--- src/rtl/pc_sequencer.sv ---
// pc_sequencer: next-PC selection with return-address stack and RUN/HANDLER exception FSM
module pc_sequencer #(
  parameter int WIDTH = 32,
  parameter logic [WIDTH-1:0] RESET_VECTOR = '0,
  parameter logic [WIDTH-1:0] EXC_VECTOR = WIDTH'('h80),
  parameter int RAS_DEPTH = 4
) (
  input  logic             clk,
  input  logic             rst,
  input  logic             stall,
  input  logic             branch_en,
  input  logic [WIDTH-1:0] branch_target,
  input  logic             jump_en,
  input  logic [WIDTH-1:0] jump_target,
  input  logic             call,
  input  logic             ret,
  input  logic             exc,
  input  logic             eret,
  output logic [WIDTH-1:0] pc,
  output logic [WIDTH-1:0] pc_plus4,
  output logic [WIDTH-1:0] epc,
  output logic             in_handler,
  output logic             ras_empty,
  output logic             ras_full,
  output logic             ras_ovf,
  output logic             ras_unf
);
  localparam int PW = $clog2(RAS_DEPTH);
  typedef enum logic {RUN, HANDLER} state_t;
  state_t state;
  logic [WIDTH-1:0] ras [RAS_DEPTH];
  logic [PW-1:0] tp;
  logic [PW:0] cnt;
  logic [WIDTH-1:0] top, tgt, pc_next;
  logic adv, eret_take, has_tgt, misalign, take_exc, ok, pop, push;
  assign pc_plus4   = pc + WIDTH'(4);
  assign top        = ras[tp - PW'(1)];
  assign ras_empty  = cnt == '0;
  assign ras_full   = cnt == (PW+1)'(RAS_DEPTH);
  assign in_handler = state == HANDLER;
  assign adv        = !stall || exc;
  assign eret_take  = eret && state == HANDLER;
  assign tgt        = ret ? top : (call || jump_en) ? jump_target : branch_target;
  assign has_tgt    = ret ? !ras_empty : (call || jump_en || branch_en);
  assign misalign   = !eret_take && has_tgt && tgt[1:0] != 2'b00;
  assign take_exc   = exc || misalign;
  assign ok         = adv && !take_exc && !eret_take;
  assign pop        = ok && ret && !ras_empty;
  assign push       = ok && !ret && call;
  assign pc_next    = take_exc ? EXC_VECTOR : eret_take ? epc :
                      ret ? (ras_empty ? pc_plus4 : top) :
                      (call || jump_en) ? jump_target : branch_en ? branch_target : pc_plus4;
  // RAS storage: circular buffer, a push on a full stack overwrites the oldest entry
  always_ff @(posedge clk)
    if (push) ras[tp] <= pc_plus4;
  // PC, EPC, FSM, stack pointers and sticky flags
  always_ff @(posedge clk or negedge rst)
    if (!rst) begin
      pc      <= RESET_VECTOR;
      epc     <= '0;
      state   <= RUN;
      tp      <= '0;
      cnt     <= '0;
      ras_ovf <= 1'b0;
      ras_unf <= 1'b0;
    end else if (adv) begin
      pc <= pc_next;
      if (take_exc && state == RUN) epc <= pc;
      state <= take_exc ? HANDLER : eret_take ? RUN : state;
      if (pop) begin
        tp  <= tp - PW'(1);
        cnt <= cnt - (PW+1)'(1);
      end
      if (push) begin
        tp  <= tp + PW'(1);
        cnt <= ras_full ? cnt : cnt + (PW+1)'(1);
      end
      if (push && ras_full) ras_ovf <= 1'b1;
      if (ok && ret && ras_empty) ras_unf <= 1'b1;
    end
endmodule
--- config.mk ---
export PLATFORM = asap7
export DESIGN_NAME = pc_sequencer
export DESIGN_NICKNAME = d
export VERILOG_FILES = /design/src/rtl/pc_sequencer.sv
export SDC_FILE = /design/constraint.sdc
export NUM_CORES = 1
export LEC_CHECK = 0
export BUFFER_PORTS_ARGS = -buffer_cell BUFx2_ASAP7_75t_R
export CORE_MARGIN = 1
export CORE_UTILIZATION = 55
export CORNER = TC
export CTS_BUF_LIST = BUFx2_ASAP7_75t_R BUFx4_ASAP7_75t_R BUFx8_ASAP7_75t_R
export DETAILED_ROUTE_END_ITERATION = 10
export GPL_ROUTABILITY_DRIVEN = 0
export PLACE_DENSITY = 0.78
export SETUP_SLACK_MARGIN = 30.0
export SLEW_MARGIN = 10
export SYNTH_ARGS = -nofsm -noshare
export SYNTH_HDL_FRONTEND = slang
export SYNTH_SLANG_ARGS = --single-unit
export TNS_END_PERCENT = 100
--- constraint.sdc ---
# times in ps, capacitances in fF
create_clock -name clk -period 1000 [get_ports clk]
set_input_delay 100 -clock clk [delete_from_list [all_inputs] [get_ports clk]]
set_output_delay 100 -clock clk [all_outputs]
set_load 5 [all_outputs]
# After elaboration in Yosys (flattened, before gate mapping)

Memory sizes are Yosys's and may differ from the RTL's.
Cells that the tools add are included.

Bits in latches: 0
RAM bits: 128
Input port bits: 73
Bits in read-only memories: 0
Memories kept: 1
Logic and storage cells: 65
Flip-flop bits (word level): 72

Reductions and logical operators: 31
Div/mod/pow operators: 0
$lt $le $gt $ge: 0
Shift-type cells: 0
Bitwise logic cells: 1
Multiplexer cells: 18
$mul: 0
Eq/ne operators: 2
Add/sub/neg operators: 5

Memories:

| name | depth | bits a word | read ports | clocked after Yosys merged registers in | write ports | line | RTL |
|---|---|---|---|---|---|---|---|
| ras  | 4     | 32          | 1          | 0                                       | 1           | 31   | `logic [WIDTH-1:0] ras [RAS_DEPTH];` |

Operators with widths:

| operator                                                            | number |
|---|---|
| 32-bit two-way mux                                                  | 6 |
| 32-bit by 3-bit adder with 32-bit output (second input constant)    | 1 |
| 1-bit logical AND                                                   | 12 |
| 2-bit AND reduction                                                 | 5 |
| 3-bit two-way mux                                                   | 3 |
| 2-bit two-way mux                                                   | 4 |
| 2-bit nonzero test                                                  | 3 |
| 1-bit logical NOT                                                   | 5 |
| 1-bit two-way mux                                                   | 5 |
| 1-bit logical OR                                                    | 4 |
| 3-bit by 1-bit adder with 3-bit output (second input constant)      | 1 |
| 3-bit == test (second input constant)                               | 1 |
| 3-bit logical NOT                                                   | 1 |
| 3-bit AND reduction                                                 | 1 |
| 3-bit by 1-bit subtractor with 3-bit output (second input constant) | 1 |
| 2-bit by 1-bit adder with 2-bit output (second input constant)      | 1 |
| 2-bit inequality test (second input constant)                       | 1 |
| 2-bit by 1-bit subtractor with 2-bit output (second input constant) | 1 |
| 1-bit inverter                                                      | 1 |

# Depth between registers and ports, before layout

Gate-level depths: netlist (run 1).

Depth after elaboration: 13
Gate-level depth with buffers: 11
Gate-level depth less buffers: 7

# Worst setup path before layout (run 1)

Ideal clock, no wire load.

Path kind: reg-to-output
From: register pc[2]
To: output pc_plus4[31]
Arrival time: 346.4 ps
Path buffers: 3
Cell stages (with the launch flop): 9
Setup slack: 553.6 ps
Path through: DFFASRHQNx1 BUFx6f OR5x1 BUFx6f OR3x1 BUFx6f OR4x1 OR3x1 AND2x2

Longest elaborated chain between the ends: 1

RTL lines:

| element                                  | line | RTL |
|---|---|---|
| start, declared                          | 19   | `output logic [WIDTH-1:0] pc,` |
| start signal, assigned                   | 67   | `pc <= pc_next;` |
| 32-bit by 3-bit adder with 32-bit output | 36   | `assign pc_plus4 = pc + WIDTH'(4);` |
| end, declared                            | 20   | `output logic [WIDTH-1:0] pc_plus4,` |

Every way passes these cells.

# Worst setup path in the final report (run 1)

From: input ret
To: memory ras[1][30]

Longest elaborated chain between the ends: 11
Elaborated cells on any way between the ends: 14
Those cells by class: mux: 4; reduce/logical: 10

RTL lines:

| element                                                        | line   | RTL |
|---|---|---|
| start, declared                                                | 16     | `input logic ret,` |
| 2-bit two-way mux / 1-bit two-way mux (equally long branches)  | 43, 44 |  |
| 2-bit nonzero test / 1-bit logical AND (equally long branches) | 45     | `assign misalign = !eret_take && has_tgt && tgt[1:0] != 2'b00;` |
| 1-bit logical AND                                              | 45     |  |
| 1-bit logical OR                                               | 46     | `assign take_exc = exc \|\| misalign;` |
| 1-bit logical NOT                                              | 47     | `assign ok = adv && !take_exc && !eret_take;` |
| 1-bit logical AND (2 in series)                                | 47     |  |
| 1-bit logical AND (*) (2 in series)                            | 49     | `assign push = ok && !ret && call;` |
| 1-bit two-way mux (*)                                          | 55     | `if (push) ras[tp] <= pc_plus4;` |
| 1-bit two-way mux (not written as such) (*)                    | 55     |  |
| end, declared                                                  | 31     |  |

Mark *: on every way between the ends. The rest lies on a longest branch, timed or not.

==> key figures, run 1 <==
Outcome
  • Outcome: completed

Setup path
  • Critical Path AT: 699 ps
  • Critical path cell sequence: BUFx2, INVx1, AO221x1, AOI21x1, OR5x1, BUFx3, NAND2x1, OA21x2
  • CP startpoint kind: primary input
  • Critical-path top delay cell: INVx1_ASAP7_75t_R
  • Worst r2r src: in_handler
  • Beginning of the critical path: ret
  • CP Class: primary input to flip-flop
  • Largest fanout on the critical path: 42
  • CP Data Required Time: 1068 ps
  • Kind of end point of the critical path: flip-flop
  • Top cell family by delay on the critical path: buffers and inverters
  • Crit-path max cell delay: 136 ps
  • Count of buffer and inverter cells on the critical path: 3

Final layout
  • Leading cell type in the layout, fill and taps excluded: NAND2x1_ASAP7_75t_R
  • Final Instance Area: 190 µm²
  • Leading cell types in the layout, fill and taps excluded: 219 x NAND2x1_ASAP7_75t_R, 182 x OA21x2_ASAP7_75t_R, 174 x BUFx2_ASAP7_75t_R
  • Post-layout instance count excluding filler cells: 1650
  • Final-stage net count: 1580
  • Share of post-route cells with drive strength above 1: 36.5%
  • Antenna Diode Count: 0
  • Final Core Density: 61.5%
  • Area Growth Syn to Fin: 10.6%
  • Fill cell count: 1676

Power
  • Pwr/cell area: 6040 nW/µm²
  • Maximum vdd ir drop: 1.61 mV
  • Final Power: 1.15 mW
  • Leakage power of the design: 152 nW

Synth
  • Cell taking the most area after synthesis: DFFHQNx1_ASAP7_75t_R
  • Number of library cell types mapped by synthesis: 39
  • Post-synthesis cell count: 1347
  • Share of Yosys cell area claimed by the top area cell type: 21.7%
  • Main area contributors after synthesis: DFFHQNx1_ASAP7_75t_R 22%, DFFASRHQNx1_ASAP7_75t_R 16%, NAND2x1_ASAP7_75t_R 11%, OA21x2_ASAP7_75t_R 11%, OA211x2_ASAP7_75t_R 5.4%
  • Post-synthesis sequential element count: 200
  • Ys Warns: 1
  • Mean instance size in the synthesized netlist: 0.128 µm²
  • Sequential fraction of the synthesis area: 37.6%
  • Cell Area, Synth: 172 µm²

Clock network
  • CTS H-tree depth: 4
  • Root buffer selected by CTS: BUFx4_ASAP7_75t_R
  • Clock sink total: 200
  • Number of buffers added for setup after CTS: 0
  • Number of CTS-inserted buffers: 17
  • Hold bufs inserted after CTS: 0
  • Max clock buf depth: 2
  • Number of gates resized after cts: 0
  • Clock tree from TritonCTS: done
  • Clock slew seen by the registers of the worst setup and hold paths: 25 ps
  • Insertion delay of the later-clocked pin in the worst-skew pair: 85 ps

Die
  • Overall die height: 19.7 µm
  • Initial Utilization: 55.6%
  • Row cnt: 65
  • Core ar.: 309 µm²
  • Number of ports placed on the die boundary: 174
  • Horiz. Die Dim: 19.7 µm
  • Die Outline Area: 387 µm²

GRT
  • Vias in the first global route: 12.0k
  • Residual overflow from global routing: 0
  • Global-route usage over all layers: 13.5%
  • First-pass GRT wire length: 6580 µm
  • Maximum number of pins on one net before global-route repair: 73

Min path
  • Min-Delay Path Class: primary input to asynchronous set/reset pin

STA
  • Post-layout minimum cycle time: 631 ps
  • Hold slack: 55.7 ps
  • Total negative setup slack: 0 ps
  • Post-route setup slack: 369 ps
  • Count of final max-slew check failures: 0
  • Final setup fails: 0
  • Max Clk Rate: 1580 MHz
  • Clk_skew: 7.21 ps
  • Fraction of the cycle the final worst path needs: 63.1%
  • Hold violation count in the final report: 0
  • Worst Tran Pin Value: 274 ps
  • RSZ-0062 raised after global routing: no
  • Headroom to the max-slew limit: 14.4%

Route
  • DRC: 0
  • First-iteration detailed-routing DRC count: 396
  • Routed vias/inst: 8.34
  • Antenna violation net count after detailed routing: 0
  • Total vias in the final route: 13.8k
  • Number of iterations in the first detailed-routing pass: 4
  • Final WL: 4390 µm
  • Routed length per instance: 2.66 µm

Placed design
  • Port bufs: 173
  • Placed cell areas: 184 µm²
  • Number of placed cells counting well taps: 1617
  • Final HPWL DP: 3020 µm
  • Setup slack at placement: 301 ps

Flow run
  • # Max-Cap Violations: 0
## registers in the layout (all words and copies together) (netlist names)
signal,flops
cnt,3
epc,32
in_handler,1
pc,32
ras,128
ras_ovf,1
ras_unf,1
tp,2
## area by class of cell
class | count | area (µm²) | area share (%)
clock buffers | 18 | 2.97 | 1.56
clock inverters | 14 | 3.40 | 1.79
inverters | 138 | 6.04 | 3.18
multi-input cells | 889 | 92.0 | 48.4
flip-flops and latches | 200 | 64.6 | 34.0
well taps | 130 | 3.79 | 1.99
tie cells | 72 | 3.15 | 1.66
repair buffers | 189 | 14.1 | 7.43
## routing by layer
| metal | GRT usage [%] | wire length (µm) | vias up |
|---|---|---|---|
| M7 | 0 | 0 | - |
| M6 | 0 | 0 | 0 |
| M5 | 2.39 | 123 | 2 |
| M4 | 4.15 | 618 | 155 |
| M3 | 28.2 | 2200 | 1244 |
| M2 | 30.6 | 1440 | 7452 |
| M1 | - | - | 4901 |
## where the power goes
part / leakage [nW] / total, mW / switching [mW] / internal [mW]
Sequential: 40.2 / 0.448 / 0.0786 / 0.370
Clock: 6.36 / 0.171 / 0.103 / 0.0682
Combinational: 105 / 0.528 / 0.269 / 0.259
## cell families (layout without fill, tap and decap cells)
| logic type | Yosys count | after routing | share of synthesized area, % |
|---|---|---|---|
| flops | 200 | 200 | 37.6 |
| buf+inv | 257 | 359 | 8.87 |
| other cells | 1 | 72 | 0.0254 |
| simple gates | 405 | 405 | 21.4 |
| xor+xnor | 20 | 20 | 1.87 |
| compound gates | 464 | 464 | 30.3 |
## cells in the mapped netlist
cell	number
AND2x2_ASAP7_75t_R	19
AND3x1_ASAP7_75t_R	48
AND4x1_ASAP7_75t_R	2
AND5x1_ASAP7_75t_R	1
AO211x2_ASAP7_75t_R	1
AO21x1_ASAP7_75t_R	67
AO221x1_ASAP7_75t_R	28
AO22x1_ASAP7_75t_R	1
AO31x2_ASAP7_75t_R	6
AO32x1_ASAP7_75t_R	21
AOI211x1_ASAP7_75t_R	1
AOI21x1_ASAP7_75t_R	45
AOI221x1_ASAP7_75t_R	2
AOI22x1_ASAP7_75t_R	3
BUFx2_ASAP7_75t_R	98
BUFx3_ASAP7_75t_R	17
BUFx6f_ASAP7_75t_R	4
DFFASRHQNx1_ASAP7_75t_R	72
DFFHQNx1_ASAP7_75t_R	128
INVx1_ASAP7_75t_R	138
NAND2x1_ASAP7_75t_R	219
NAND3x1_ASAP7_75t_R	1
NOR2x1_ASAP7_75t_R	10
NOR3x1_ASAP7_75t_R	4
NOR3x2_ASAP7_75t_R	1
OA211x2_ASAP7_75t_R	79
OA21x2_ASAP7_75t_R	182
OA222x2_ASAP7_75t_R	1
OA22x2_ASAP7_75t_R	3
OA31x2_ASAP7_75t_R	3
OAI21x1_ASAP7_75t_R	18
OAI22x1_ASAP7_75t_R	3
OR2x2_ASAP7_75t_R	19
OR3x1_ASAP7_75t_R	47
OR4x1_ASAP7_75t_R	19
OR5x1_ASAP7_75t_R	15
TIEHIx1_ASAP7_75t_R	1
XNOR2x2_ASAP7_75t_R	19
XOR2x2_ASAP7_75t_R	1
## final timing paths
| kind | depth (start not counted) | endpoint | slack, ps |
|---|---|---|---|
| min in group clk | 3 | in_handler | 57 |
| max in group asynchronous | 2 | epc[23] | 864 |
| min | 2 | in_handler | 56 |
| max reg2reg | 8 | ras[1][30] | 384 |
| min reg2reg | 1 | epc[31] | 58 |
| max | 8 | ras[1][30] | 369 |
Power figures use the tool's default switching activity.
==> run 2, diff against run 1 <==
- clock period: 1000 -> 620 ps (I/O delays scaled with it)
==> run 2 against run 1 <==
Effect of this change: the run now ends with capacitance limit unresolved; worst hold slack worse by 46 ps; core utilization up 0.24 points; non-clock buffer count up 11; combinational power up 62%; setup slack worse by 320 ps; sequential share of layout area down 0.13 points; die area unchanged; clock power up 55%; routed wire length up 1.8%; sequential power up 63%; first-iteration DRC count up 5.8%; register-to-register slack worse by 270 ps; largest cell class unchanged; largest power group unchanged.
==> key figures, run 2 (synthesized netlist as in run 1, its figures left out) <==
Outcome
  • Outcome: complete, but fails checks
  • Violated checks: capacitance limit

Final layout
  • Reg with most FFs: ras
  • Largest register FFs: 128
  • Share of post-route cells with drive strength above 1: 36.9%
  • Largest regs: ras: 128 flops, epc: 32 flops, pc: 32 flops
  • Leading cell types in the layout, fill and taps excluded: 219 x NAND2x1_ASAP7_75t_R, 182 x OA21x2_ASAP7_75t_R, 174 x BUFx2_ASAP7_75t_R
  • Final Core Density: 61.8%
  • Leading cell type in the layout, fill and taps excluded: NAND2x1_ASAP7_75t_R
  • Area Growth Syn to Fin: 11.0%
  • Final Instance Area: 191 µm²
  • Antenna Diode Count: 0
  • Final-stage net count: 1591
  • Fill cell count: 1629
  • Post-layout instance count excluding filler cells: 1660

Setup path
  • Critical Path AT: 511 ps
  • Count of buffer and inverter cells on the critical path: 2
  • Kind of end point of the critical path: primary output
  • Crit-path max cell delay: 98 ps
  • CP Class: flip-flop to primary output
  • CP Data Required Time: 558 ps
  • Critical path cell sequence: OR5x1, OR3x1, BUFx3, OR4x1, AOI21x1, BUFx2
  • Reg2Reg Depth: 6
  • Critical-path top delay cell: DFFASRHQNx1_ASAP7_75t_R
  • Top cell family by delay on the critical path: simple AND/OR/NAND/NOR gates
  • Largest fanout on the critical path: 11
  • CP startpoint kind: flip-flop
  • Logic depth of the worst path, buffers included: 6

STA
  • Fraction of the cycle the final worst path needs: 92.4%
  • Hold slack: 9.62 ps
  • Final setup fails: 0
  • Total negative setup slack: 0 ps
  • Worst Tran Pin Value: 253 ps
  • Post-layout minimum cycle time: 573 ps
  • Max Clk Rate: 1740 MHz
  • RSZ-0062 raised after global routing: no
  • Clk_skew: 6.63 ps
  • Hold violation count in the final report: 0
  • Count of final max-slew check failures: 0
  • Headroom to the max-slew limit: 21.0%
  • Post-route setup slack: 46.9 ps

Die
  • Core ar.: 309 µm²
  • Overall die height: 19.7 µm
  • Number of ports placed on the die boundary: 174
  • Die Outline Area: 387 µm²
  • Row cnt: 65
  • Initial Utilization: 55.6%
  • Horiz. Die Dim: 19.7 µm

Route
  • Routed vias/inst: 8.27
  • Total vias in the final route: 13.7k
  • Routed length per instance: 2.69 µm
  • Number of iterations in the first detailed-routing pass: 4
  • DRC: 0
  • Antenna violation net count after detailed routing: 0
  • Final WL: 4460 µm
  • First-iteration detailed-routing DRC count: 419

GRT
  • First-pass GRT wire length: 6710 µm
  • Vias in the first global route: 12.1k
  • Maximum number of pins on one net before global-route repair: 65
  • Residual overflow from global routing: 0
  • Global-route usage over all layers: 13.8%

Clock network
  • Max clock buf depth: 2
  • Clock slew seen by the registers of the worst setup and hold paths: 23 ps
  • Number of CTS-inserted buffers: 17
  • Root buffer selected by CTS: BUFx4_ASAP7_75t_R
  • Insertion delay of the later-clocked pin in the worst-skew pair: 83 ps
  • CTS H-tree depth: 4
  • Number of gates resized after cts: 0
  • Clock sink total: 200
  • Clock tree from TritonCTS: done

Placed design
  • Placed cell areas: 185 µm²
  • Port bufs: 173
  • Setup slack at placement: 128 ps
  • Final HPWL DP: 3130 µm
  • Number of placed cells counting well taps: 1628

Power
  • Leakage power of the design: 153 nW
  • Final Power: 1.85 mW
  • Maximum vdd ir drop: 3.16 mV
  • Pwr/cell area: 9680 nW/µm²

Min path
  • Min-Delay Path Class: primary input to asynchronous set/reset pin

Flow run
  • # Max-Cap Violations: 1
==> run 2: cell types whose count changed in the layout (fill, tap and decap cells not counted), sizes merged <==
cell  change
BUF      +10
==> run 2: metal layers <==
metal / vias to the layer above / global-route usage, % / wire length, µm
M7: - / 0 / 0
M6: 0 / 0 / 5
M5: 4 / 2.47 / 137
M4: 158 / 4.28 / 653
M3: 1192 / 28.9 / 2230
M2: 7446 / 31.2 / 1440
M1: 4922 / - / -
==> run 2: area by class of cell <==
| cell class | count | area, µm² | area share (%) |
|---|---|---|---|
| Clock buffer | 17 | 2.90 | 1.52 |
| Clock inverter | 14 | 3.15 | 1.65 |
| Tap cell | 130 | 3.79 | 1.99 |
| Inverter | 138 | 6.04 | 3.16 |
| Timing Repair Buffer | 200 | 15.2 | 7.96 |
| Tie cell | 72 | 3.15 | 1.65 |
| Multi-Input combinational cell | 889 | 92.0 | 48.2 |
| Sequential cell | 200 | 64.6 | 33.9 |
==> run 2: report_power, final <==
group | switching (mW) | leakage (nW) | internal, mW
Clock | 0.160 | 5.96 | 0.106
Sequential | 0.132 | 40.2 | 0.596
Combinational | 0.434 | 107 | 0.420
==> run 2: worst paths after layout <==
| kind | start | endpoint | slack (ps) |
|---|---|---|---|
| max | pc[2] | pc_plus4[24] | 47 |
| min | rst | epc[9] | 10 |
| max reg2reg | tp[1] | pc[17] | 110 |
| min reg2reg | epc[22] | epc[22] | 58 |
| max in group asynchronous | rst | pc[28] | 461 |
| min in group clk | branch_target[24] | pc[24] | 20 |
==> run 2: repair_timing <==
action,in CTS,in global routing
hold buffers,1,0
setup buffers,0,0
endpoints found under the hold margin,6,0
